**src/rtl/cache_miss_ctrl.sv**
```systemverilog
// rtl/cache_miss_ctrl.sv - I/D-cache miss controller: arbitration, dirty writeback, line refill
//
// Ports:
//   clk, rst                  clock, synchronous active-high reset
//   i_miss, i_addr            I-cache miss request and fetch word address
//   d_miss, d_addr, d_dirty   D-cache miss request, data word address, victim dirty flag
//   d_victim_addr/line        dirty victim line address and data
//   mem_rdata, mem_rdy        memory read line and op-complete pulse
//   mem_addr, mem_re, mem_we  registered memory request
//   mem_wdata                 registered writeback data
//   fill_line, i/d_fill_we    refill data and per-cache write strobes
//   busy                      controller not idle (pipeline stall)
//   miss_cnt, wb_cnt          saturating refill / writeback counters
module cache_miss_ctrl #(
    parameter int ADDR_W = 16,
    parameter int LINE_W = 64,
    parameter int CNT_W  = 16
) (
    input  logic                clk,
    input  logic                rst,
    input  logic                i_miss,
    input  logic [ADDR_W-1:0]   i_addr,
    input  logic                d_miss,
    input  logic [ADDR_W-1:0]   d_addr,
    input  logic                d_dirty,
    input  logic [ADDR_W-3:0]   d_victim_addr,
    input  logic [LINE_W-1:0]   d_victim_line,
    input  logic [LINE_W-1:0]   mem_rdata,
    input  logic                mem_rdy,
    output logic [ADDR_W-3:0]   mem_addr,
    output logic                mem_re,
    output logic                mem_we,
    output logic [LINE_W-1:0]   mem_wdata,
    output logic [LINE_W-1:0]   fill_line,
    output logic                i_fill_we,
    output logic                d_fill_we,
    output logic                busy,
    output logic [CNT_W-1:0]    miss_cnt,
    output logic [CNT_W-1:0]    wb_cnt
);
    typedef enum logic [1:0] {S_IDLE, S_WB, S_RD, S_FILL} state_t;

    localparam logic [CNT_W-1:0] CNT_MAX = {CNT_W{1'b1}};
    localparam logic [CNT_W-1:0] CNT_ONE = {{(CNT_W-1){1'b0}}, 1'b1};

    state_t              state_q, state_d;
    logic                owner_d_q, owner_d_d;   // 1: D-cache owns the refill, 0: I-cache
    logic [ADDR_W-3:0]   line_addr_q, line_addr_d;
    logic [ADDR_W-3:0]   mem_addr_q, mem_addr_d;
    logic [LINE_W-1:0]   mem_wdata_q, mem_wdata_d;
    logic                mem_re_q, mem_re_d;
    logic                mem_we_q, mem_we_d;
    logic [LINE_W-1:0]   fill_line_q, fill_line_d;
    logic                i_fill_we_q, i_fill_we_d;
    logic                d_fill_we_q, d_fill_we_d;
    logic [CNT_W-1:0]    miss_cnt_q, miss_cnt_d;
    logic [CNT_W-1:0]    wb_cnt_q, wb_cnt_d;

    // Word-offset bits select a word inside the line; the controller only moves whole lines.
    logic unused_addr_bits;
    assign unused_addr_bits = ^{i_addr[1:0], d_addr[1:0]};

    always_comb begin
        state_d     = state_q;
        owner_d_d   = owner_d_q;
        line_addr_d = line_addr_q;
        mem_addr_d  = mem_addr_q;
        mem_wdata_d = mem_wdata_q;
        mem_re_d    = mem_re_q;
        mem_we_d    = mem_we_q;
        fill_line_d = fill_line_q;
        i_fill_we_d = 1'b0;
        d_fill_we_d = 1'b0;
        miss_cnt_d  = miss_cnt_q;
        wb_cnt_d    = wb_cnt_q;

        case (state_q)
            S_IDLE: begin
                // D wins ties; I cannot starve since D cannot re-miss until the pipeline advances.
                if (d_miss) begin
                    owner_d_d   = 1'b1;
                    line_addr_d = d_addr[ADDR_W-1:2];
                    if (d_dirty) begin
                        state_d     = S_WB;
                        mem_we_d    = 1'b1;
                        mem_addr_d  = d_victim_addr;
                        mem_wdata_d = d_victim_line;
                    end else begin
                        state_d    = S_RD;
                        mem_re_d   = 1'b1;
                        mem_addr_d = d_addr[ADDR_W-1:2];
                    end
                end else if (i_miss) begin
                    owner_d_d   = 1'b0;
                    line_addr_d = i_addr[ADDR_W-1:2];
                    state_d     = S_RD;
                    mem_re_d    = 1'b1;
                    mem_addr_d  = i_addr[ADDR_W-1:2];
                end
            end
            S_WB: begin
                if (mem_rdy) begin
                    state_d    = S_RD;
                    mem_we_d   = 1'b0;
                    mem_re_d   = 1'b1;
                    mem_addr_d = line_addr_q;
                    if (wb_cnt_q != CNT_MAX) wb_cnt_d = wb_cnt_q + CNT_ONE;
                end
            end
            S_RD: begin
                if (mem_rdy) begin
                    state_d     = S_FILL;
                    mem_re_d    = 1'b0;
                    fill_line_d = mem_rdata;
                    d_fill_we_d = owner_d_q;
                    i_fill_we_d = ~owner_d_q;
                end
            end
            S_FILL: begin
                state_d = S_IDLE;
                if (miss_cnt_q != CNT_MAX) miss_cnt_d = miss_cnt_q + CNT_ONE;
            end
            default: begin
                state_d  = S_IDLE;
                mem_re_d = 1'b0;
                mem_we_d = 1'b0;
            end
        endcase
    end

    always_ff @(posedge clk) begin
        if (rst) begin
            state_q     <= S_IDLE;
            owner_d_q   <= 1'b1;
            line_addr_q <= '0;
            mem_addr_q  <= '0;
            mem_wdata_q <= '0;
            mem_re_q    <= 1'b0;
            mem_we_q    <= 1'b0;
            fill_line_q <= '0;
            i_fill_we_q <= 1'b0;
            d_fill_we_q <= 1'b0;
            miss_cnt_q  <= '0;
            wb_cnt_q    <= '0;
        end else begin
            state_q     <= state_d;
            owner_d_q   <= owner_d_d;
            line_addr_q <= line_addr_d;
            mem_addr_q  <= mem_addr_d;
            mem_wdata_q <= mem_wdata_d;
            mem_re_q    <= mem_re_d;
            mem_we_q    <= mem_we_d;
            fill_line_q <= fill_line_d;
            i_fill_we_q <= i_fill_we_d;
            d_fill_we_q <= d_fill_we_d;
            miss_cnt_q  <= miss_cnt_d;
            wb_cnt_q    <= wb_cnt_d;
        end
    end

    assign mem_addr  = mem_addr_q;
    assign mem_re    = mem_re_q;
    assign mem_we    = mem_we_q;
    assign mem_wdata = mem_wdata_q;
    assign fill_line = fill_line_q;
    assign i_fill_we = i_fill_we_q;
    assign d_fill_we = d_fill_we_q;
    assign busy      = (state_q != S_IDLE);
    assign miss_cnt  = miss_cnt_q;
    assign wb_cnt    = wb_cnt_q;
endmodule

```
**config.mk**
```make
export PLATFORM = ihp-sg13g2
export DESIGN_NAME = cache_miss_ctrl
export DESIGN_NICKNAME = d
export VERILOG_FILES = /design/src/rtl/cache_miss_ctrl.sv
export SDC_FILE = /design/constraint.sdc
export NUM_CORES = 1
export LEC_CHECK = 0
export BUFFER_PORTS_ARGS = -buffer_cell sg13g2_buf_2
export CAP_MARGIN = 10
export CORE_MARGIN = 20
export CORE_UTILIZATION = 34
export DETAILED_ROUTE_END_ITERATION = 8
export HOLD_SLACK_MARGIN = 0.12
export PLACE_DENSITY = 0.65
export SYNTH_ARGS = -nofsm -noshare
export SYNTH_HDL_FRONTEND = slang
export SYNTH_SLANG_ARGS = --single-unit
```
**constraint.sdc**
```tcl
create_clock -name clk -period 1.7 [get_ports clk]
set_clock_uncertainty 0.15 [all_clocks]
set_input_delay 0.255 -clock clk [delete_from_list [all_inputs] [get_ports clk]]
set_output_delay 0.255 -clock clk [all_outputs]
set_load 0.05 [all_outputs]
```
==> results.ini, run 1 <==
[run_status]
outcome = complete, but fails checks
violations = max-fanout violations

[sta]
worst_pin_slew_ps = 363
setup_viol = 0
relSlewSlack_pct = 85.5
finalHoldViolCount = 0
min_period_ps = 1650
finalCritPeriodShare_pct = 96.8
final.setup.tns_ps = 0
fin_hold_ws_ps = 136
max_freq_mhz = 607
slew_violations = 0
rsz0062_at_grt = false
drv_fanout = 1

[synthesis]
netlist.area_leader.share_pct = 56.7
ys.flop_type = dfrbpq_1
netlist_area_mm2 = 0.0169
ys_seq_elements = 195
ys_warn_count = 1
yosysUniqueCellTypes = 31
ys_seq_area_share_pct = 56.7
syn_inst = 1018
yosys-top-cells-area = dfrbpq_1 (57%), nand2_1 (12%), a21oi_1 (11%)
yosysTopAreaCell = dfrbpq_1
avgSynthCellArea_um2 = 16.6

[layout]
n_antenna_cell = 0
syn_to_final_growth_pct = 55.0
layout.area.seq_mm2 = 0.00955
multi_input_area_mm2 = 0.00650
fin_nets = 2005
nFillCells = 2647
utilization_pct = 53.6
drive_gt1_share_pct = 24.3

[cts]
clockBufferDepth = 3
cts_setup_buffers = 0
clkLatencyLatePin_ps = 370
clk_pin_slew_ps = 30
h-tree-depth = 5
cts_tree = built
cts_made_buffers = 49
clock-sinks = 195
cts_root_buf = buf_8

[power_and_ir_drop]
vdd_ir_drop_max_mv = 8.65
cellPowerDensity_mw_per_mm2 = 487
power_leakage_uw = 1.61

[floorplan]
start_util_pct = 34.6
ios = 359
core_mm2 = 0.0487
fp-row-count = 58
n_tap_cell = 0
dieArea_mm2 = 0.0690
die_h_um = 263
die_x_um = 263

[worst_setup_path]
worstSetupStartpointType = input port
critical-path-max-stage-delay_ps = 380
critPathArrivalTime_ps = 1750
r2r_setup_slack_ps = 110
path_max_fanout = 8
slowest_stage = dlygate4sd3_1
cp_cell_sequence = dlygate4sd3_1, buf_2, nand2b_1, nor2_2, buf_8, buf_2, buf_1, nand2_1, a21oi_1, dlygate4sd3_1
required_ps = 1800
end_kind = flop
crit_type = input port to flop

[place]
place.gp.congestion = 0.620
io_buffers = 354
hpwl_um = 36800

[global_route]
grt_max_degree = 17
first_global_vias = 10000
antenna_found_initial = 0
gr-total-overflow = 0
track_usage_pct = 9.40
grt_pass1_wl_um = 74200

[drt]
drtPass1Iterations = 4
via_per_inst = 5.23
dr_total_vias = 9553
drt_iter0_drc = 518
drc = 0
wl_per_cell_um = 27.5
ant_nets = 0
wl_um = 50200

[flow_run]
maxCapViolCount = 0

[hold_path]
hold_path.class = input port to flop

cells in the final DEF (no fill, tap or decap), types with 2 or more instances in the layout:
cell type	n
buf_16	16
or3_1	7
nand2_1	284
buf_4	3
or2_1	30
o21ai_1	21
mux2_1	35
inv_1	16
nand3b_1	2
nand3_1	11
and3_1	3
nor2_2	2
dfrbpq_1	195
nor2b_1	34
nor4_2	2
and2_1	3
a22oi_1	15
nor3_1	9
a21oi_2	5
nor4_1	6
buf_2	377
a21oi_1	204
dlygate4sd3_1	176
nand4_1	9
buf_8	36
and4_1	3
a221oi_1	3
tiehi	195
nor2_1	27
nand2b_1	3
buf_1	91
layout make-up:
class | count | area share, %
Sequential cell | 195 | 36.6
Timing Repair Buffer | 650 | 27.1
Multi-Input combinational cell | 721 | 24.9
Clock buffer | 49 | 5.76
Tie cell | 195 | 5.42
Inverter | 13 | 0.271
Clock inverter | 3 | 0.0625
metrics by stage:
| stage | area, µm² | std cells | worst slack [ps] | power (µW) |
|---|---|---|---|---|
| final | 26100 | 1826 | 53.8 | 12700 |
| after global routing | 26100 | 1826 | 11.7 | 13100 |
| after CTS | 26100 | 1826 | 28.0 | 12800 |
| after detailed placement | 21700 | 1598 | 165 | 8210 |
| after global placement | 21700 | 1598 | 183 | 8190 |
| after floorplan | 18300 | 1212 | 237 | 7630 |
sequential cells by signal (all words and copies together) (netlist names):
name and flops:
i_fill_we 1, mem_we 1, fill_line 64, mem_wdata 64, line_addr_q 14, mem_addr 14
mem_re 1, owner_d_q 1, d_fill_we 1, wb_cnt 16, state_q 2, miss_cnt 16
worst max-delay path, delay by kind of cell:
kind,cells,cell delay [ps]
and+or+nand+nor,3,270
buffers and inverters,6,1160
AOI/OAI and AO/OA,1,70
timing repair:
| item | CTS | global route |
|---|---|---|
| setup endpoints to repair | 0 | 2 |
| gates resized for setup | 0 | 4 |
| hold endpoints to repair | 163 | 0 |
| hold buffers | 176 | 0 |
worst paths after layout:
| kind | from | to | depth (start not counted) |
|---|---|---|---|
| worst max-delay path | mem_rdy | fill_line[59] | 10 |
| worst min-delay path | i_addr[5] | mem_addr[3] | 5 |
| worst max register to register | state_q[1] | fill_line[59] | 9 |
| worst min register to register | mem_wdata[56] | mem_wdata[56] | 2 |
synth_stat cells, drive strengths merged, types with 9 or more instances:
library cell / n
nand3: 11
nand2: 284
nor2b: 34
a21oi: 209
o21ai: 21
nor3: 10
mux2: 35
or2: 31
nand4: 9
a22oi: 15
inv: 13
buf: 88
nor2: 29
dfrbpq: 195
routing by layer:
| layer | vias to the layer above | wire (µm) | global-route usage [%] |
|---|---|---|---|
| Metal5 | - | 0 | 0 |
| Metal3 | 204 | 24000 | 15.9 |
| Metal2 | 4365 | 24700 | 22.0 |
| Metal1 | 4984 | - | - |
| Metal4 | 0 | 1450 | 0.340 |
cells by family after synthesis:
group                  after synthesis  share of synthesized area [%]
AOI/OAI and AO/OA                  248                           13.8
and+or+nand+nor                    438                           21.0
muxes                               35                           3.77
other                                1                         0.0431
DFF                                195                           56.7
buffers and inverters              101                           4.75
power by group:
group | switching (µW) | total, µW | internal [µW]
combinational | 1070 | 1790 | 722
clock | 1460 | 4260 | 2800
sequential | 105 | 6680 | 6570
total | 2630 | 12700 | 10100
Power figures use the tool's default switching activity.
==> inputs of run 2 (changes only) <==
--- a/config.mk
+++ b/config.mk
@@ -5,13 +5,14 @@
 export SDC_FILE = /design/constraint.sdc
 export NUM_CORES = 1
 export LEC_CHECK = 0
+export ABC_CLOCK_PERIOD_IN_PS = 1700
 export BUFFER_PORTS_ARGS = -buffer_cell sg13g2_buf_2
 export CAP_MARGIN = 10
 export CORE_MARGIN = 20
-export CORE_UTILIZATION = 34
+export CORE_UTILIZATION = 35
 export DETAILED_ROUTE_END_ITERATION = 8
 export HOLD_SLACK_MARGIN = 0.12
-export PLACE_DENSITY = 0.65
+export PLACE_DENSITY = 0.66
 export SYNTH_ARGS = -nofsm -noshare
 export SYNTH_HDL_FRONTEND = slang
 export SYNTH_SLANG_ARGS = --single-unit
==> run 2 against run 1 <==
Compared with the run above: global-route usage up 0.39 points; the run still ends with max-fanout violations unresolved; worst hold slack better by 8.8 ps; fmax up 2.5%; sequential power about the same.
==> results.ini, run 2 (synthesis gave the netlist of run 1 again) <==
[drt]
wl_per_cell_um = 27.6
wirelength_metal2_um = 24700
drt_iter0_drc = 514
metal4_length_um = 1860
highest_layer = Metal4
drtPass1Iterations = 5
dr_total_vias = 9801
wl_um = 50700
route.metal3.wl_um = 24100
via_per_inst = 5.34
drc = 0
ant_nets = 0

[global_route]
antenna_found_initial = 0
track_usage_pct = 9.79
grt_max_degree = 17
first_global_vias = 10200
gr-total-overflow = 0
grt_pass1_wl_um = 76000

[power_and_ir_drop]
pwr-share-seq_pct = 52.2
power_leakage_uw = 1.51
vdd_ir_drop_max_mv = 17.9
switchingPower_uw = 2660
p_sw_share_pct = 20.8
combinationalPowerShare_pct = 14.2
clock_power_share_pct = 33.6
cellPowerDensity_mw_per_mm2 = 486
power.internal_uw = 10100

[cts]
clock-sinks = 195
clkLatencyLatePin_ps = 370
cts_tree = built
cts_made_buffers = 49
h-tree-depth = 5
cts_setup_buffers = 0
clk_pin_slew_ps = 30
clockBufferDepth = 3
cts_root_buf = buf_8

[worst_setup_path]
crit_family = buffers and inverters
worstSetupStartpointType = input port
critPathArrivalTime_ps = 1710
r2r_setup_slack_ps = 120
critical-path-max-stage-delay_ps = 390
path_max_fanout = 8
path_buf_inv = 5
r2r_start = state_q[1]
crit_type = input port to flop
r2r-end = fill_line[19]
slowest_stage = dlygate4sd3_1
cp_cell_sequence = dlygate4sd3_1, buf_2, nand2b_2, or2_2, buf_8, buf_2, nand2_1, a21oi_1, dlygate4sd3_1
r2r_cells = 8
required_ps = 1800
end_kind = flop

[floorplan]
core_mm2 = 0.0472
start_util_pct = 35.7
dieArea_mm2 = 0.0673
ios = 359
die_h_um = 259
fp-row-count = 57
die_x_um = 259
n_tap_cell = 0

[place]
io_buffers = 354
place.gp.congestion = 0.649
hpwl_um = 36300
place_area_mm2 = 0.0219

[layout]
layout_common_cells = buf_2 (369), nand2_1 (284), a21oi_1 (204)
utilization_pct = 55.8
final_area_mm2 = 0.0263
layout_commonest_cell = buf_2
syn_to_final_growth_pct = 56.3
n_antenna_cell = 0
fin_nets = 2016
drive_gt1_share_pct = 24.3

[hold_path]
hold_end = line_addr_q[8]
min_from = line_addr_q[8]
holdPathStages = 2
hold_path.class = flop to flop

[run_status]
outcome = complete, but fails checks
violations = max-fanout violations

[sta]
final.setup.tns_ps = 0
rsz0062_at_grt = false
finalHoldViolCount = 0
worst_pin_slew_ps = 358
setup_viol = 0
drv_fanout = 1
relSlewSlack_pct = 85.7
slew_violations = 0
max_freq_mhz = 622
min_period_ps = 1610
finalCritPeriodShare_pct = 94.5

[flow_run]
maxCapViolCount = 0

==> run 2: worst max-delay path by stage <==
stage / depth (start not counted) / to / slack, ps / start
after floorplan: 6 / wb_cnt[0] / 240 / wb_cnt[9]
after global placement: 6 / mem_wdata[53] / 160 / state_q[0]
after detailed placement: 6 / mem_wdata[49] / 170 / state_q[0]
after CTS: 8 / fill_line[20] / 30 / state_q[1]
after global routing: 8 / fill_line[19] / 1 / state_q[1]
final: 9 / fill_line[19] / 90 / mem_rdy
==> run 2: through the flow <==
stage	hold slack, ps	worst slack [ps]	power (µW)	instances
3_3_place_gp	133	164	8220	1606
4_1_cts	120	27.2	12800	1837
6_report	145	93.2	12800	1837
5_1_grt	138	0.986	13200	1837
3_5_place_dp	138	167	8240	1606
2_1_floorplan	99.6	237	7630	1212
==> run 2: per-layer routing <==
metal,GRT usage [%],vias up
Metal1,-,5004
Metal2,22.9,4507
Metal3,16.5,290
Metal4,0.460,0
Metal5,0,-
==> run 2: area by class of cell <==
class / instances / area, µm²
Sequential cell: 195 / 9550
Clock buffer: 49 / 1500
Timing Repair Buffer: 661 / 7270
Tie cell: 195 / 1420
Fill cell: 2511 / 20800
Multi-Input combinational cell: 721 / 6500
Inverter: 13 / 70.8
Clock inverter: 3 / 16.3
==> run 2: timing repair <==
action                                  4_1_cts  5_1_grt
endpoints found under the hold margin       165        0
resized for setup                             0        6
hold buffers                                179        0
endpoints found under the setup margin        0        3
==> run 2: power groups by stage <==
stage | registers, µW | logic, µW | clock network, µW
2_1_floorplan | 7070 | 553 | 0
3_3_place_gp | 6720 | 1500 | 0
3_5_place_dp | 6730 | 1510 | 0
4_1_cts | 6680 | 1780 | 4360
5_1_grt | 6700 | 1960 | 4570
6_report | 6680 | 1820 | 4290
==> run 2: tightest hold or removal path: stages, from the launching register on <==
cell and delay (ps):
dfrbpq_1 180, nand2_1 30, a21oi_1 50
